File: src/rtl/game_state_ctrl_if.sv
// Game-state controller bundle: frame/button/event strobes and positions in, mode/score/lives/strobes out.
// master drives the game inputs; slave is the controller side.
interface game_state_ctrl_if #(
   parameter int N_ENEMIES = 4,
   parameter int COORD_W   = 9,
   parameter int SCORE_W   = 16,
   parameter int LIVES     = 3
);
   localparam int LIVES_W = $clog2(LIVES + 1);

   logic                           frame_stb;
   logic [3:0]                     btn;
   logic                           ate_candy_stb;
   logic                           ate_power_stb;
   logic [COORD_W-1:0]             x_pac;
   logic [COORD_W-1:0]             y_pac;
   logic [N_ENEMIES*COORD_W-1:0]   enemy_x;
   logic [N_ENEMIES*COORD_W-1:0]   enemy_y;

   logic [2:0]                     mode;
   logic [2:0]                     sound_type;
   logic [SCORE_W-1:0]             score;
   logic [LIVES_W-1:0]             lives;
   logic                           move_stb;
   logic                           frightened;
   logic [N_ENEMIES-1:0]           enemy_eaten_stb;
   logic                           respawn_stb;

   modport master (
      output frame_stb, btn, ate_candy_stb, ate_power_stb, x_pac, y_pac, enemy_x, enemy_y,
      input  mode, sound_type, score, lives, move_stb, frightened, enemy_eaten_stb, respawn_stb
   );

   modport slave (
      input  frame_stb, btn, ate_candy_stb, ate_power_stb, x_pac, y_pac, enemy_x, enemy_y,
      output mode, sound_type, score, lives, move_stb, frightened, enemy_eaten_stb, respawn_stb
   );
endinterface

File: src/rtl/game_state_ctrl.sv
// Game-mode sequencer: LOADING -> READY -> PLAY/BLUE -> FAIL/WIN, with score, lives,
// candy tally, frightened timer, per-frame enemy collision and the gated movement strobe.
module game_state_ctrl #(
   parameter int N_ENEMIES      = 4,
   parameter int COORD_W        = 9,
   parameter int SCORE_W        = 16,
   parameter int CANDY_COUNT    = 244,
   parameter int LIVES          = 3,
   parameter int GHOST_POINTS   = 10,
   parameter int LOADING_FRAMES = 60,
   parameter int FRIGHT_FRAMES  = 360
) (
   input  logic               vga_pix_clk,
   input  logic               rst,
   game_state_ctrl_if.slave   gs
);
   localparam logic [2:0] MODE_LOADING    = 3'd0;
   localparam logic [2:0] MODE_READY      = 3'd1;
   localparam logic [2:0] MODE_GAME_PLAY  = 3'd2;
   localparam logic [2:0] MODE_BLUE_GHOST = 3'd3;
   localparam logic [2:0] MODE_FAIL       = 3'd4;
   localparam logic [2:0] MODE_WIN        = 3'd5;

   localparam logic [2:0] SOUND_LOADING   = 3'd0;
   localparam logic [2:0] SOUND_READY     = 3'd1;
   localparam logic [2:0] SOUND_GAME_PLAY = 3'd2;
   localparam logic [2:0] SOUND_FAIL      = 3'd3;
   localparam logic [2:0] SOUND_WIN       = 3'd4;

   localparam int MAX_FRAMES = (LOADING_FRAMES > FRIGHT_FRAMES) ? LOADING_FRAMES : FRIGHT_FRAMES;
   localparam int CNT_W      = $clog2(MAX_FRAMES + 1);
   localparam int LIVES_W    = $clog2(LIVES + 1);
   localparam int TALLY_W    = $clog2(CANDY_COUNT + 1);
   localparam int ADD_W      = $clog2(GHOST_POINTS * N_ENEMIES + 2);
   localparam int SUM_W      = ((SCORE_W > ADD_W) ? SCORE_W : ADD_W) + 1;
   localparam logic [SUM_W-1:0] SCORE_MAX = (SUM_W'(1) << SCORE_W) - SUM_W'(1);

   logic [2:0]           mode_q, mode_d;
   logic [2:0]           sound_q, sound_d;
   logic [CNT_W-1:0]     cnt_q, cnt_d;
   logic [SCORE_W-1:0]   score_q, score_d;
   logic [LIVES_W-1:0]   lives_q, lives_d;
   logic [TALLY_W-1:0]   tally_q, tally_d;
   logic                 btn_any_q, btn_any_d;
   logic [N_ENEMIES-1:0] eaten_q, eaten_d;
   logic                 respawn_q, respawn_d;

   logic [N_ENEMIES-1:0] hit;
   logic                 key_press, in_play, candy, win;
   int                   n_ghost;
   logic [ADD_W-1:0]     add;
   logic [SUM_W-1:0]     sum;
   logic [SCORE_W-1:0]   score_sat;
   logic [TALLY_W-1:0]   tally_inc;

   // Collisions only count on the frame strobe, so a lingering overlap acts once per frame.
   always_comb begin
      hit     = '0;
      n_ghost = 0;
      for (int i = 0; i < N_ENEMIES; i++) begin
         hit[i] = gs.frame_stb
                  && (gs.x_pac == gs.enemy_x[i*COORD_W +: COORD_W])
                  && (gs.y_pac == gs.enemy_y[i*COORD_W +: COORD_W]);
         if (mode_q == MODE_BLUE_GHOST && hit[i]) n_ghost = n_ghost + 1;
      end
   end

   assign btn_any_d = |gs.btn;
   assign key_press = btn_any_d & ~btn_any_q;
   assign in_play   = (mode_q == MODE_GAME_PLAY) || (mode_q == MODE_BLUE_GHOST);
   assign candy     = in_play & gs.ate_candy_stb;
   assign add       = ADD_W'(GHOST_POINTS * n_ghost) + ADD_W'(candy);
   assign sum       = SUM_W'(score_q) + SUM_W'(add);
   assign score_sat = (sum > SCORE_MAX) ? SCORE_MAX[SCORE_W-1:0] : sum[SCORE_W-1:0];
   assign tally_inc = (candy && tally_q < TALLY_W'(CANDY_COUNT)) ? tally_q + TALLY_W'(1) : tally_q;
   assign win       = candy && (tally_inc >= TALLY_W'(CANDY_COUNT));

   always_comb begin
      mode_d    = mode_q;
      cnt_d     = cnt_q;
      score_d   = score_q;
      lives_d   = lives_q;
      tally_d   = tally_q;
      eaten_d   = '0;
      respawn_d = 1'b0;
      case (mode_q)
         MODE_LOADING: begin
            if (gs.frame_stb) begin
               if (cnt_q == CNT_W'(LOADING_FRAMES - 1)) begin
                  mode_d = MODE_READY;
                  cnt_d  = '0;
               end else begin
                  cnt_d = cnt_q + CNT_W'(1);
               end
            end
         end
         MODE_READY: begin
            if (key_press) begin
               mode_d = MODE_GAME_PLAY;
               cnt_d  = '0;
            end
         end
         MODE_GAME_PLAY: begin
            score_d = score_sat;
            tally_d = tally_inc;
            // WIN outranks a power cookie, which outranks a collision in the same cycle.
            if (win) begin
               mode_d = MODE_WIN;
            end else if (gs.ate_power_stb) begin
               mode_d = MODE_BLUE_GHOST;
               cnt_d  = '0;
            end else if (|hit) begin
               if (lives_q > LIVES_W'(1)) begin
                  lives_d   = lives_q - LIVES_W'(1);
                  respawn_d = 1'b1;
                  mode_d    = MODE_READY;
               end else begin
                  lives_d = '0;
                  mode_d  = MODE_FAIL;
               end
            end
         end
         MODE_BLUE_GHOST: begin
            score_d = score_sat;
            tally_d = tally_inc;
            eaten_d = hit;
            if (win) begin
               mode_d = MODE_WIN;
            end else if (gs.ate_power_stb) begin
               cnt_d = '0;
            end else if (gs.frame_stb) begin
               if (cnt_q == CNT_W'(FRIGHT_FRAMES - 1)) begin
                  mode_d = MODE_GAME_PLAY;
                  cnt_d  = '0;
               end else begin
                  cnt_d = cnt_q + CNT_W'(1);
               end
            end
         end
         MODE_FAIL, MODE_WIN: ;
         default: begin
            mode_d = MODE_LOADING;
            cnt_d  = '0;
         end
      endcase
   end

   always_comb begin
      case (mode_q)
         MODE_READY:                      sound_d = SOUND_READY;
         MODE_GAME_PLAY, MODE_BLUE_GHOST: sound_d = SOUND_GAME_PLAY;
         MODE_FAIL:                       sound_d = SOUND_FAIL;
         MODE_WIN:                        sound_d = SOUND_WIN;
         default:                         sound_d = SOUND_LOADING;
      endcase
   end

   always_ff @(posedge vga_pix_clk) begin
      if (rst) begin
         mode_q    <= MODE_LOADING;
         sound_q   <= SOUND_LOADING;
         cnt_q     <= '0;
         score_q   <= '0;
         lives_q   <= LIVES_W'(LIVES);
         tally_q   <= '0;
         btn_any_q <= 1'b0;
         eaten_q   <= '0;
         respawn_q <= 1'b0;
      end else begin
         mode_q    <= mode_d;
         sound_q   <= sound_d;
         cnt_q     <= cnt_d;
         score_q   <= score_d;
         lives_q   <= lives_d;
         tally_q   <= tally_d;
         btn_any_q <= btn_any_d;
         eaten_q   <= eaten_d;
         respawn_q <= respawn_d;
      end
   end

   assign gs.mode            = mode_q;
   assign gs.sound_type      = sound_q;
   assign gs.score           = score_q;
   assign gs.lives           = lives_q;
   assign gs.move_stb        = gs.frame_stb & in_play;
   assign gs.frightened      = (mode_q == MODE_BLUE_GHOST);
   assign gs.enemy_eaten_stb = eaten_q;
   assign gs.respawn_stb     = respawn_q;
endmodule

File: src/flat_wrapper.sv
// flat-port wrapper written by rule: the top's interface ports become plain ports
module game_state_ctrl_flat 
#(
   parameter int N_ENEMIES      = 4,
   parameter int COORD_W        = 9,
   parameter int SCORE_W        = 16,
   parameter int CANDY_COUNT    = 244,
   parameter int LIVES          = 3,
   parameter int GHOST_POINTS   = 10,
   parameter int LOADING_FRAMES = 60,
   parameter int FRIGHT_FRAMES  = 360
)
  (vga_pix_clk, rst, gs_frame_stb, gs_btn, gs_ate_candy_stb, gs_ate_power_stb, gs_x_pac, gs_y_pac, gs_enemy_x, gs_enemy_y, gs_mode, gs_sound_type, gs_score, gs_lives, gs_move_stb, gs_frightened, gs_enemy_eaten_stb, gs_respawn_stb);
  game_state_ctrl_if #(.N_ENEMIES(N_ENEMIES), .COORD_W(COORD_W), .SCORE_W(SCORE_W), .LIVES(LIVES)) gs_i ();
  input  logic vga_pix_clk;
  input  logic rst;
  input wire logic [$bits(gs_i.frame_stb)-1:0] gs_frame_stb;
  input wire logic [$bits(gs_i.btn)-1:0] gs_btn;
  input wire logic [$bits(gs_i.ate_candy_stb)-1:0] gs_ate_candy_stb;
  input wire logic [$bits(gs_i.ate_power_stb)-1:0] gs_ate_power_stb;
  input wire logic [$bits(gs_i.x_pac)-1:0] gs_x_pac;
  input wire logic [$bits(gs_i.y_pac)-1:0] gs_y_pac;
  input wire logic [$bits(gs_i.enemy_x)-1:0] gs_enemy_x;
  input wire logic [$bits(gs_i.enemy_y)-1:0] gs_enemy_y;
  output wire logic [$bits(gs_i.mode)-1:0] gs_mode;
  output wire logic [$bits(gs_i.sound_type)-1:0] gs_sound_type;
  output wire logic [$bits(gs_i.score)-1:0] gs_score;
  output wire logic [$bits(gs_i.lives)-1:0] gs_lives;
  output wire logic [$bits(gs_i.move_stb)-1:0] gs_move_stb;
  output wire logic [$bits(gs_i.frightened)-1:0] gs_frightened;
  output wire logic [$bits(gs_i.enemy_eaten_stb)-1:0] gs_enemy_eaten_stb;
  output wire logic [$bits(gs_i.respawn_stb)-1:0] gs_respawn_stb;
  assign gs_i.frame_stb = gs_frame_stb;
  assign gs_i.btn = gs_btn;
  assign gs_i.ate_candy_stb = gs_ate_candy_stb;
  assign gs_i.ate_power_stb = gs_ate_power_stb;
  assign gs_i.x_pac = gs_x_pac;
  assign gs_i.y_pac = gs_y_pac;
  assign gs_i.enemy_x = gs_enemy_x;
  assign gs_i.enemy_y = gs_enemy_y;
  assign gs_mode = gs_i.mode;
  assign gs_sound_type = gs_i.sound_type;
  assign gs_score = gs_i.score;
  assign gs_lives = gs_i.lives;
  assign gs_move_stb = gs_i.move_stb;
  assign gs_frightened = gs_i.frightened;
  assign gs_enemy_eaten_stb = gs_i.enemy_eaten_stb;
  assign gs_respawn_stb = gs_i.respawn_stb;
  game_state_ctrl #(.N_ENEMIES(N_ENEMIES), .COORD_W(COORD_W), .SCORE_W(SCORE_W), .CANDY_COUNT(CANDY_COUNT), .LIVES(LIVES), .GHOST_POINTS(GHOST_POINTS), .LOADING_FRAMES(LOADING_FRAMES), .FRIGHT_FRAMES(FRIGHT_FRAMES)) u_core (.vga_pix_clk(vga_pix_clk), .rst(rst), .gs(gs_i));
endmodule
File: config.mk
export PLATFORM = asap7
export DESIGN_NAME = game_state_ctrl_flat
export DESIGN_NICKNAME = d
export VERILOG_FILES = /design/src/rtl/game_state_ctrl_if.sv /design/src/rtl/game_state_ctrl.sv /design/src/flat_wrapper.sv
export SDC_FILE = /design/constraint.sdc
export NUM_CORES = 1
export LEC_CHECK = 0
export ABC_AREA = 1
export BUFFER_PORTS_ARGS = -buffer_cell BUFx3_ASAP7_75t_R
export CAP_MARGIN = 20
export CORE_AREA = 1.2 1.2 13.5 13.7
export CORNER = BC
export CTS_CLUSTER_DIAMETER = 20
export DETAILED_ROUTE_END_ITERATION = 12
export DIE_AREA = 0 0 14.7 14.9
export PLACE_DENSITY = 0.88
export SLEW_MARGIN = 20
export SYNTH_ARGS = -nofsm -noshare
export SYNTH_HDL_FRONTEND = slang
export SYNTH_SLANG_ARGS = --single-unit
File: constraint.sdc
# times in ps, capacitances in fF
create_clock -name vga_pix_clk -period 466 [get_ports vga_pix_clk]
set_clock_uncertainty 20 [all_clocks]
set_input_delay 0 -clock vga_pix_clk [delete_from_list [all_inputs] [get_ports vga_pix_clk]]
set_output_delay 0 -clock vga_pix_clk [all_outputs]
set_load 5 [all_outputs]
* Word level (Yosys, flattened, before mapping)
Index checks and enable logic that the tools add are counted.
** Storage, ports and cells
- Register bits :: 47
- Bits of input ports :: 99
- Output and inout port bits :: 31
- Logic and storage cells :: 114
** Cells by class
- Add/sub/neg operators :: 8
- Multiply operators :: 1
- Order comparisons :: 4
- Equal/unequal tests :: 26
- Muxes and demuxes :: 31
- Bitwise logic cells :: 10
- Reductions and logical operators :: 25
** Operators by type and width (number)
- 32-bit 2-to-1 mux :: 3
- 9-bit 2-to-1 mux :: 9
- 9-bit == test :: 8
- 32-bit by 2-bit adder with 32-bit output (second input constant) :: 2
- 9-bit case mux with 5 select lines :: 1
- 3-bit 2-to-1 mux :: 11
- 4-bit by 32-bit multiplier with 5-bit output (first input constant) :: 1
- 16-bit by 6-bit adder with 17-bit output :: 1
- 17-bit by 16-bit > comparator with 1-bit output (second input constant) :: 1
- 16-bit 2-to-1 mux :: 1
- 3-bit case mux with 5 select lines :: 1
- 1-bit logical AND :: 14
- 3-bit case mux with 4 select lines :: 1
- 9-bit by 1-bit adder with 9-bit output (second input constant) :: 1
- 9-bit by 6-bit == test with 1-bit output (second input constant) :: 1
- 9-bit == test (second input constant) :: 1
- 8-bit by 1-bit adder with 8-bit output (second input constant) :: 1
- 8-bit greater-or-equal comparator (second input constant) :: 1
- 8-bit < comparator (second input constant) :: 1
- 8-bit 2-to-1 mux :: 1
- 2-bit != test (second input constant) :: 4
- 8-bit AND reduction :: 1
- 4-bit OR reduction :: 2
- 1-bit inverter :: 7
- other kinds (21) :: 30

* Depth between registers and ports, before layout
Gate-level depths: netlist (run 1).
- Depth in word-level cells :: 16
- Depth in mapped cells :: 22
- Mapped depth without buffers :: 21

* Worst setup path before layout (run 1)
No wires, ideal clock.
- Path kind :: reg-to-reg
- Start :: register u_core.mode_q[1], in the netlist u_core.gs.mode[1]
- End :: register u_core.score_q[12], in the netlist u_core.gs.score[12]
- Library setup time :: 13.9 ps
- Arrival :: 337.5 ps
- Data required time :: 432.1 ps
- Slack :: 94.6 ps
- Cell stages (with the launch flop) :: 18
- Period minus slack after synthesis :: 371.4 ps
- Cells stage by stage :: DFFHQNx1 INVx5 AND3x4 BUFx12f INVx5 NOR2x1 AND3x2 NAND3x2 XOR2x1 XOR2x1 XOR2x2 OAI21x1 NAND2x1 OAI21x1 OAI21x1 NAND2x1 XOR2x1 AOI21x1
** Between the ends
- Word-level cells in the longest chain between the ends :: 14
- Elaborated cells between the ends (all ways) :: 21
** RTL lines
- from (decl) :: line game_state_ctrl.sv:38 : logic [2:0] mode_q, mode_d;
- from (signal assigned) :: line game_state_ctrl.sv:170 : mode_q <= mode_d;
- 3-bit by 2-bit == test with 1-bit output :: line game_state_ctrl.sv:64, game_state_ctrl.sv:70, game_state_ctrl.sv:86
- 1-bit logical AND :: line game_state_ctrl.sv:64 : if (mode_q == MODE_BLUE_GHOST && hit[i]) n_ghost = n_ghost + 1;
- 1-bit 2-to-1 mux :: line game_state_ctrl.sv:64
- 1-bit by 1-bit adder with 2-bit output :: line game_state_ctrl.sv:64
- 32-bit 2-to-1 mux :: line game_state_ctrl.sv:64
- 32-bit by 2-bit adder with 32-bit output :: line game_state_ctrl.sv:64
- 32-bit 2-to-1 mux :: line game_state_ctrl.sv:64
- 32-bit by 2-bit adder with 32-bit output :: line game_state_ctrl.sv:64
- 32-bit 2-to-1 mux :: line game_state_ctrl.sv:64
- 4-bit by 32-bit multiplier with 5-bit output :: line game_state_ctrl.sv:72 : assign add = ADD_W'(GHOST_POINTS * n_ghost) + ADD_W'(candy);
- 6-bit by 1-bit adder with 6-bit output :: line game_state_ctrl.sv:72
- 16-bit by 6-bit adder with 17-bit output :: line game_state_ctrl.sv:73 : assign sum = SUM_W'(score_q) + SUM_W'(add);
- 17-bit by 16-bit > comparator with 1-bit output :: line game_state_ctrl.sv:74 : assign score_sat = (sum > SCORE_MAX) ? SCORE_MAX[SCORE_W-1:0] : sum[SCORE_W-1:0];
- 16-bit 2-to-1 mux :: line game_state_ctrl.sv:74
- to (signal assigned) :: line game_state_ctrl.sv:173 : score_q <= score_d;
- to (decl) :: line game_state_ctrl.sv:41 : logic [SCORE_W-1:0] score_q, score_d;
Several ways; a longest one is shown, not always the timed one.
A chain may end at the register's enable or synchronous reset.

* Final worst setup path (run 1)
- Start :: register u_core.mode_q[1], in the netlist u_core.gs.mode[1]
- End :: register u_core.score_q[8], in the netlist u_core.gs.score[8]
Same word-level chain as after synthesis.

==> summary.md, run 1 <==
| Metric | Value |
|---|---|
| M4 WL post-DR | between 200 and 250 um |
| Worst setup EP type | register |
| Sequential share of the synthesized area | 0.174 |
| Die ar. | 219 um2 |
| Leakage | 63.4 nW |
| Initial Util | 0.528 |
| Avg Inst Size Synth | 0.114 um2 |
| Reg2Reg Depth | 16 |
| Post-Syn Instances | 687 |
| Synth area leaders | DFFHQNx1 17%, NAND2x1 9.9%, XOR2x2 9.2% |
| Worst EP required | 488 ps |
| M3 wire length | 742 um |
| Routed wire length | between 1.5 and 2 mm |
| Number of nets with antenna violations after routing | 0 |
| Unrepaired setup endpoints after global routing | false |
| Fin Hold WS | 0.821 ps |
| Gr usage total | 0.0892 |
| # clock sinks | 47 |
| Worst hold endpoint | u_core.gs.enemy_eaten_stb[2] |
| Number of nets in the layout | 923 |
| Root Buffer | BUFx4 |
| Number of max-cap violations | 0 |
| Mean routed wirelength per cell | 1.73 um |
| Slew HR | 0.701 |
| # fillers | 785 |
| Vias in the first global route | 5677 |
| Area Overhead vs Synth | 17.5% |
| Fmax | 2.47 GHz |
| Yosys reg bits | 47 |
| Setup violations, final | 0 |
| TNS Setup | 0 ps |
| Vias | 5709 |
| Hold Crit Depth | 8 |
| Min-delay src | gs_enemy_x[23] |
| Skew-Pair Late Insertion Delay | 43 ps |
| Ant diodes | 0 |
| Clk pin slew, worst setup/hold paths | roughly 19 ps |
| CORE AREA | 149 um2 |
| H-tree levels | 2 |
| Vias per cell | 6.24 |
| Peak VDD IR | 1.50 mV |
| Buffers on Ports | 129 |
| Cell Area, Synth | 78.6 um2 |
| Crit path arrival time | 427 ps |
| DRT iter0 DRCs | 116 |
| Die Y-Extent | 14.9 um |
| Die Span X | 14.7 um |
| Slew @ Worst Pin | approximately 96 ps |
| Worst r2r src | u_core.gs.mode[1] |
| FF-to-FF setup slack | around 61 ps |
| PwrDens | 4060 nW/um2 |
| Run status | finished, final reports clean |
| CTS tree | built |
| Fin crit period | 405 ps |
| Setup WS pre-CTS | 74.8 ps |
| Final Slew Violations | 0 |
| Max FO, Critical Path | 18 |
| Share of layout cells above drive strength 1 | 0.389 |
| Setup repair bufs after CTS | 0 |
| Setup Crit Path Kind | reg2reg |
| Yosys top cell by area | DFFHQNx1 |
| 1st-pass router iterations | 4 |
| Syn nets | 786 |
| R2R Path End | u_core.gs.score[8] |
| CTS Buf Count | 5 |
| First-pass GRT wire length | about 2.6 mm |
| Fin worst setup slack | 61.1 ps |
| I/O pin total | 130 |
| Final period utilization | 0.869 |
| Largest net degree at the start of global routing | 23 |
| Site Rows | 45 |
| Yosys top cell area share | 0.174 |
| Tot Pwr | between 0.3 and 0.4 mW |
| Post-DP HPWL | 1.40 mm |
| Synth unique cells | 46 |
| Global route overflow | 0 |
| Worst setup SP type | register |
| Ys Warns | 1 |
| DRC | 0 |
| Deepest clock path buffer count | 2 |
| Final count of hold timing violations | 0 |
| GP Congestion | around 0.56 |
| Hold/Removal Path Class | in2reg |
| M2 WL | 572 um |
==> worst max-delay path: stages (launching register included) <==
cell and delay, ps:
DFFHQNx1 58, INVx5 14, AND3x4 37, AND3x4 26
NAND3x1 10, NOR2x2 14, INVx2 10, OR4x1 33
INVx1 14, OAI21x1 12, NAND2x1 16, NOR2x1 10
OAI21x1 13, OAI21x1 28, NAND3x2 47, AOI21x1 14
BUFx2 17
==> kinds of logic (layout without fill, tap and decap cells) <==
kind of cell | Yosys count | count (layout) | synth area share
simple gates | 311 | 311 | 0.413
buf+inv | 150 | 288 | 0.110
compound gates | 108 | 108 | 0.156
xor+xnor | 70 | 70 | 0.145
flops | 47 | 47 | 0.174
fa+ha+maj | 1 | 1 | 0.00167
==> flip-flops by register name (all words and copies together), names as in the netlist <==
signal / flops
u_core.gs.sound_type: 3
u_core.tally_q: 8
u_core.gs.lives: 2
u_core.gs.respawn_stb: 1
u_core.gs.mode: 3
u_core.gs.score: 16
u_core.btn_any_q: 1
u_core.gs.enemy_eaten_stb: 4
u_core.cnt_q: 9
==> per-stage QoR <==
stage	std cells	instance area [um2]	utilization
after global routing	915	92.3	0.620
after global placement	888	90.1	0.605
final	915	92.3	0.620
after detailed placement	888	90.1	0.605
after CTS	915	92.3	0.620
after floorplan	687	78.6	-
==> timing repair <==
action / 4_1_cts / 5_1_grt
hold buffers: 19 / 0
gates resized for setup: 0 / 0
endpoints found under the hold margin: 33 / 0
==> layer usage <==
layer / vias up / part of all wire / GRT usage
M7: - / 0 / 0
M6: 0 / 0 / 0
M5: 0 / 0.035 / 0.0239
M4: 46 / 0.14 / 0.0397
M3: 327 / 0.47 / 0.178
M2: 2916 / 0.36 / 0.192
M1: 2420 / - / -
==> layout make-up <==
cell class / count / area (um2) / share of cell area
multi-input combinational: 490 / 56.2 / 0.609
sequential: 47 / 13.7 / 0.148
timing repair buffer: 148 / 12.7 / 0.137
inverter: 132 / 6.33 / 0.0685
tap: 90 / 2.62 / 0.0284
clock buffer: 8 / 0.816 / 0.00884
==> worst max path at each step <==
stage,to,slack [ps],depth (start not counted),start
final,u_core.gs.score[8],61,16,u_core.gs.mode[1]
after global routing,u_core.gs.score[8],49,16,u_core.gs.mode[1]
after CTS,u_core.gs.score[8],67,16,u_core.gs.mode[1]
after detailed placement,u_core.gs.score[5],75,15,u_core.gs.mode[1]
after global placement,u_core.gs.score[5],80,15,u_core.gs.mode[1]
after floorplan,u_core.gs.score[12],95,17,u_core.gs.mode[1]
==> cell usage in the layout (no fill, tap or decap), drive strengths merged <==
| cell | instances |
|---|---|
| AND3 | 43 |
| AOI22 | 2 |
| OA22 | 1 |
| NAND2 | 108 |
| AOI21 | 25 |
| OR3 | 2 |
| OR4 | 8 |
| MAJ | 1 |
| AO21 | 21 |
| XNOR2 | 17 |
| DFFHQN | 47 |
| AO221 | 1 |
| XOR2 | 53 |
| NOR2 | 84 |
| INV | 132 |
| OAI22 | 7 |
| NAND3 | 20 |
| OA211 | 3 |
| AND2 | 21 |
| AND5 | 6 |
| AO22 | 4 |
| AOI211 | 2 |
| NOR3 | 12 |
| OA21 | 17 |
| OAI21 | 25 |
| BUF | 156 |
| AND4 | 5 |
| OR2 | 2 |
==> power breakdown <==
part | internal, mW | switching (mW)
clock | 0.0389 | 0.0473
sequential | 0.152 | 0.000733
combinational | 0.0672 | 0.0692
total | 0.258 | 0.117
==> Yosys cell counts, drive strengths merged <==
master	instances
OR3	2
MAJ	1
AND5	6
INV	132
AOI21	25
AO221	1
OR2	2
OA211	3
NAND2	108
OAI21	25
XOR2	53
OA22	1
AOI211	2
AND2	21
BUF	18
NAND3	20
OA21	17
AO21	21
AND4	5
DFFHQN	47
OAI22	7
AND3	43
AOI22	2
OR4	8
NOR2	84
XNOR2	17
NOR3	12
AO22	4
(Power assumes the default switching activity.)
==> run 2: changes to the inputs <==
Settings changed: CORE_AREA 1.2 1.2 13.5 13.7 to 1.2 1.2 17.5 17.7, DIE_AREA 0 0 14.7 14.9 to 0 0 18.7 18.9, PLACE_DENSITY 0.88 to unset, PLACE_DENSITY_LB_ADDON set to 0.15.
==> run 2 against run 1 <==
Compared with the run above:
- wire length increased by 17%
- power fell by 1.4%
- non-clock buffer count down 1
- critical endpoint is now u_core.gs.score[11]
==> summary.md, run 2 (synthesis results as in run 1) <==
| Metric | Value |
|---|---|
| DRC | 0 (unchanged) |
| Min-delay src | gs_enemy_x[13] |
| CTS tree | built |
| Worst setup EP type | register |
| Setup repair bufs after CTS | 0 (unchanged) |
| Worst setup SP type | register |
| Die Span X | 18.7 um (+27%) |
| Unrepaired setup endpoints after global routing | false |
| Area Overhead vs Synth | 18.3% |
| Worst EP required | 490 ps (about the same) |
| Hold/Removal Path Class | in2reg |
| Die Y-Extent | 18.9 um (+27%) |
| Peak VDD IR | 2.51 mV (+67%) |
| Clk pin slew, worst setup/hold paths | 21 ps (+2 ps) |
| Global route overflow | 0 (unchanged) |
| Die ar. | 353 um2 (+61%) |
| Number of nets in the layout | 922 (-0.11%) |
| Vias in the first global route | 5487 (-3.3%) |
| DRT iter0 DRCs | 68 (-41%) |
| Cell count after placement | 918 (+3.4%) |
| Fin Hold WS | 0.553 ps (-0.267 ps) |
| Fmax | 2.45 GHz (-0.68%) |
| Initial Util | 0.298 (-0.229) |
| Number of max-cap violations | 0 (unchanged) |
| Tot Pwr | 0.370 mW (-1.4%) |
| Area occupied by multi-input gates | 56.2 um2 (unchanged) |
| # fillers | 1382 (+76%) |
| Crit-path cells | INVx5, AND3x4, AND3x4, NAND3x1, NOR2x2, INVx2, OR4x1, INVx1, OAI21x1, NAND2x1, NOR2x1, OAI21x1, OAI21x1, NAND3x2, AOI21x1, BUFx2 |
| Setup violations, final | 0 (unchanged) |
| Register area | 13.7 um2 (unchanged) |
| Final period utilization | 0.875 (+0.00594) |
| Run status | finished, final reports clean |
| Gr usage total | 0.0637 (-0.0255) |
| Final count of hold timing violations | 0 (unchanged) |
| Reg2Reg Depth | 16 (unchanged) |
| R2R Path End | u_core.gs.score[11] |
| Buffers on Ports | 129 (unchanged) |
| Leakage | 63.2 nW (-0.27%) |
| H-tree levels | 2 (unchanged) |
| PwrDens | 3980 nW/um2 (-2.1%) |
| CORE AREA | 263 um2 (+77%) |
| CTS Buf Count | 5 (unchanged) |
| Post-DP HPWL | 1.62 mm (+15%) |
| I/O pin total | 130 (unchanged) |
| FF-to-FF setup slack | 58 ps (-3 ps) |
| Routed wire length | 1.85 mm (+17%) |
| Cell Count, Final, Fillers Out | 943 (+3.1%) |
| Post-DP Area | 91.0 um2 (+0.97%) |
| Root Buffer | BUFx4 |
| PostCTS Resize Cnt | 0 (unchanged) |
| Fin crit period | 408 ps (+2.77 ps) |
| Worst r2r src | u_core.gs.mode[1] |
| Max reg flops | 16 (unchanged) |
| Slew HR | 0.696 (-0.00441) |
| # clock sinks | 47 (unchanged) |
| Mean routed wirelength per cell | 1.96 um (+13%) |
| Vias per cell | 5.99 (-3.9%) |
| First-pass GRT wire length | 2.86 mm (+11%) |
| GP Congestion | 0.535 (-4.5%) |
| Number of nets with antenna violations after routing | 0 (unchanged) |
| Slew @ Worst Pin | 97.2 ps (+1.41 ps) |
| Crit path arrival time | 432 ps (+4 ps) |
| Largest net degree at the start of global routing | 23 (unchanged) |
| Hold Crit Depth | 8 (unchanged) |
| Worst path top cell family by delay | simple AND/OR/NAND/NOR gates |
| Max stage delay on crit path | 58 ps (about the same) |
| Most frequent CP cell | OAI21x1 |
| Deepest clock path buffer count | 2 (unchanged) |
| Vias | 5652 (-1.0%) |
| Max FO, Critical Path | 18 (unchanged) |
| Final Slew Violations | 0 (unchanged) |
| Critical path buffer and inverter count | 4 (unchanged) |
| Skew-Pair Late Insertion Delay | 44 ps (about the same) |
| Share of layout cells above drive strength 1 | 0.388 (-0.00148) |
| Setup Crit Path Kind | reg2reg |
| Final instance area | 93.0 um2 (+0.69%) |
| Cell at the slowest stage of the critical path | DFFHQNx1 |
| 1st-pass router iterations | 4 (unchanged) |
| TNS Setup | 0 ps (unchanged) |
| Most frequent cells in the layout | 129 x BUFx3, 111 x INVx1, 89 x NAND2x1 |
| Most common cell after layout, fill and taps aside | BUFx3 |
| Site Rows | 60 (+33%) |
| Worst hold endpoint | u_core.gs.enemy_eaten_stb[1] |
| Ant diodes | 0 (unchanged) |
==> run 2: worst max-delay path by stage <==
stage,endpoint,cells past startpoint,slack (ps),startpoint
final,u_core.gs.score[11],16,58,u_core.gs.mode[1]
after CTS,u_core.gs.score[11],16,62,u_core.gs.mode[1]
after floorplan,u_core.gs.score[12],17,95,u_core.gs.mode[1]
after global placement,u_core.gs.score[9],15,75,u_core.gs.mode[1]
after global routing,u_core.gs.score[11],16,43,u_core.gs.mode[1]
after detailed placement,u_core.gs.score[7],15,71,u_core.gs.mode[1]
==> run 2: repair_timing <==
item,in CTS,in global routing
setup endpoints to repair,0,0
hold buffers,18,0
endpoints found under the hold margin,33,0
==> run 2: layout make-up <==
cell class              instances  area share
clock buffers                   6     0.00627
flip-flops and latches         47       0.147
inverters                     132      0.0680
clock inverters                 1    0.000784
multi-input cells             490       0.604
well taps                     120      0.0376
repair buffers                147       0.135
==> run 2: routing by layer <==
metal | vias up | wire length [um] | track usage
M4 | 52 | 173 | 0.0293
M2 | 2982 | 769 | 0.146
M7 | - | 0 | 0
M5 | 0 | 71 | 0.0191
M1 | 2421 | - | -
M3 | 197 | 834 | 0.119
M6 | 0 | 0 | 0
==> run 2: stage by stage <==
stage / util / setup WS, ps
global route: 0.353 / 42.8
detailed placement: 0.346 / 71.1
finish: 0.353 / 58.3
CTS: 0.353 / 62.0
floorplan: - / 94.6
global placement: 0.346 / 75.0
==> run 2: tightest hold or removal path: stages <==
cell     delay (ps)
BUFx3            12
OAI22x1           8
NOR2x1            8
NAND2x2           9
NOR2x2            7
NAND2x2           8
NOR2x2           10
AND3x1           13
==> run 2: where the power goes <==
part,total [mW],internal [mW],switching [mW],leakage [nW]
registers,0.153,0.152,0.000753,7.65
clock network,0.0800,0.0298,0.0502,0.473
logic,0.137,0.0671,0.0702,55.1
total,0.370,0.249,0.121,63.2
==> run 3: changes to the inputs <==
Clock period 466 ps to 500 ps, I/O delays scaled along.
==> run 3 against run 2 <==
Compared with the run above:
- power grew 2.6%
- critical path type unchanged
- non-clock buffer count shrank 1
- largest cell class unchanged
- global-route usage shrank 0.073 points
- final cell count is the same
- critical endpoint is now u_core.gs.score[10]
- sequential cell count is the same
- combinational power shrank 7%
- the flow now finishes with violations (negative hold slack)
- clock power grew 36%
- worst hold slack lost 1.0 ps
==> summary.md, run 3 (synthesis results as in run 1) <==
| Metric | Value |
|---|---|
| GP Congestion | 0.534 (-0.21%) |
| Cell count after placement | 918 (unchanged) |
| M2 WL | 763 um (-0.78%) |
| I/O pin total | 130 (unchanged) |
| WP depth | 16 (unchanged) |
| Vias per cell | 5.94 (-0.96%) |
| Site Rows | 60 (unchanged) |
| Max FO, Critical Path | 18 (unchanged) |
| Failing checks | negative hold slack |
| Worst r2r src | u_core.gs.mode[1] |
| Root Buffer | BUFx4 |
| Vias | 5598 (-0.96%) |
| Cell Count, Final, Fillers Out | 943 (unchanged) |
| Peak VDD IR | 3.19 mV (+27%) |
| Mean routed wirelength per cell | 1.95 um (-0.49%) |
| Slew @ Worst Pin | 102 ps (+4.35 ps) |
| CORE AREA | 263 um2 (unchanged) |
| Clk pin slew, worst setup/hold paths | 22 ps (about the same) |
| Die Span X | 18.7 um (unchanged) |
| Post-DP Area | 91.0 um2 (unchanged) |
| Max reg flops | 16 (unchanged) |
| H-tree levels | 2 (unchanged) |
| Die Y-Extent | 18.9 um (unchanged) |
| # clock sinks | 47 (unchanged) |
| Run status | complete, but fails checks |
| Setup repair bufs after CTS | 0 (unchanged) |
| Final Slew Violations | 0 (unchanged) |
| Global route overflow | 0 (unchanged) |
| Most frequent CP cell | OAI21x1 |
| CTS Buf Count | 5 (unchanged) |
| Hold Crit Depth | 8 (unchanged) |
| Fmax | 2.47 GHz (+0.69%) |
| Utilization after layout | 0.355 (+0.00172) |
| Hold/Removal Path Class | in2reg |
| Tot Pwr | 0.379 mW (+2.6%) |
| Reg2Reg Depth | 16 (unchanged) |
| Skew-Pair Late Insertion Delay | 44 ps (about the same) |
| Most common cell after layout, fill and taps aside | BUFx3 |
| Area Overhead vs Synth | 18.9% |
| Ant diodes | 0 (unchanged) |
| Final count of hold timing violations | 1 (+1) |
| Worst hold endpoint | u_core.gs.enemy_eaten_stb[1] |
| FF-to-FF setup slack | 95 ps (+37 ps) |
| Critical path buffer and inverter count | 4 (unchanged) |
| Number of nets with antenna violations after routing | 0 (unchanged) |
| Setup Crit Path Kind | reg2reg |
| Slew HR | 0.683 (-0.0136) |
| 1st-pass router iterations | 4 (unchanged) |
| Post-DP HPWL | 1.62 mm (+0.14%) |
| PwrDens | 4060 nW/um2 (+2.1%) |
| Most frequent cells in the layout | 129 x BUFx3, 111 x INVx1, 89 x NAND2x1 |
| M3 wire length | 839 um (+0.60%) |
| Number of max-cap violations | 0 (unchanged) |
| Worst setup SP type | register |
| DRT iter0 DRCs | 109 (+60%) |
| Share of layout cells above drive strength 1 | 0.388 (unchanged) |
| First-pass GRT wire length | 2.84 mm (-0.56%) |
| Crit-path cells | INVx5, AND3x4, AND3x4, NAND3x1, NOR2x2, INVx2, OR4x1, INVx1, OAI21x1, NAND2x1, NOR2x1, OAI21x1, OAI21x1, NAND3x2, AOI21x1, BUFx2 |
| Number of nets in the layout | 921 (-0.11%) |
| DRC | 0 (unchanged) |
| Min-delay src | gs_enemy_x[13] |
| Worst EP required | 525 ps (+35 ps) |
| M4 WL post-DR | 165 um (-4.6%) |
| Max stage delay on crit path | 58 ps (about the same) |
| Fin Hold WS | -0.446 ps (-1.00 ps) |
| Largest net degree at the start of global routing | 24 (+4.3%) |
| CTS tree | built |
| Worst path top cell family by delay | simple AND/OR/NAND/NOR gates |
| Fin crit period | 405 ps (-2.78 ps) |
| Vias in the first global route | 5481 (-0.11%) |
| Die ar. | 353 um2 (unchanged) |
| Cell at the slowest stage of the critical path | DFFHQNx1 |
| Buffers on Ports | 129 (unchanged) |
| Crit path arrival time | 430 ps (-2 ps) |
| Setup violations, final | 0 (unchanged) |
| Deepest clock path buffer count | 2 (unchanged) |
| Leakage | 63.7 nW (+0.74%) |
| Gr usage total | 0.0630 (-0.000732) |
| Routed wire length | 1.84 mm (-0.49%) |
| Unrepaired setup endpoints after global routing | false |
| Worst setup EP type | register |
| Final instance area | 93.4 um2 (+0.49%) |
| R2R Path End | u_core.gs.score[10] |
| TNS Setup | 0 ps (unchanged) |
| Initial Util | 0.298 (unchanged) |
| Final period utilization | 0.810 (-0.0650) |
run 3: cell count changes in the layout (fill, tap and decap cells not counted), sizes merged:
cell	delta
INV	-1
BUF	+1
run 3: worst register-to-register path, delay by kind of cell (launching register included):
| kind | cells | stage delay, ps |
|---|---|---|
| AOI/OAI and AO/OA | 4 | 68 |
| and+or+nand+nor | 8 | 203 |
| DFF | 1 | 58 |
| buffers and inverters | 4 | 57 |
run 3: final cells by class:
cell class              count  area [um2]
fillers                  1390         170
multi-input cells         490        56.2
flip-flops and latches     47        13.7
repair buffers            146        12.5
inverters                 132        6.33
well taps                 120        3.50
clock buffers               8        1.18
run 3: how the worst max path moves through the flow:
stage,from,endpoint,slack (ps)
floorplan,u_core.gs.mode[1],u_core.gs.score[12],129
global placement,u_core.gs.mode[1],u_core.gs.score[9],109
detailed placement,u_core.gs.mode[1],u_core.gs.score[5],104
CTS,u_core.gs.mode[1],u_core.gs.score[10],95
global route,u_core.gs.mode[1],u_core.gs.score[10],81
finish,u_core.gs.mode[1],u_core.gs.score[10],95
run 3: layer usage:
layer  global-route usage  up-vias  part of all wire
M7                      0        -                 0
M6                      0        0                 0
M5                 0.0183        0             0.039
M4                 0.0264       52             0.090
M3                  0.120      211              0.46
M2                  0.144     2918              0.41
M1                      -     2417                 -
run 3: repair_timing:
item / CTS / global route
setup endpoints to repair: 0 / 0
gates resized for setup: 0 / 0
hold buffers: 17 / 0
hold endpoints to repair: 34 / 0
run 3: through the flow:
stage               setup slack (ps)  hold slack, ps
floorplan                        129            1.85
global placement                 109            11.3
detailed placement               104            11.3
CTS                             95.5          0.0976
global route                    81.1            4.31
finish                          95.1          -0.446
run 3: where the power goes:
group / switching, mW / internal (mW)
registers: 0.000688 / 0.141
clock network: 0.0492 / 0.0602
logic: 0.0654 / 0.0625
total: 0.115 / 0.264
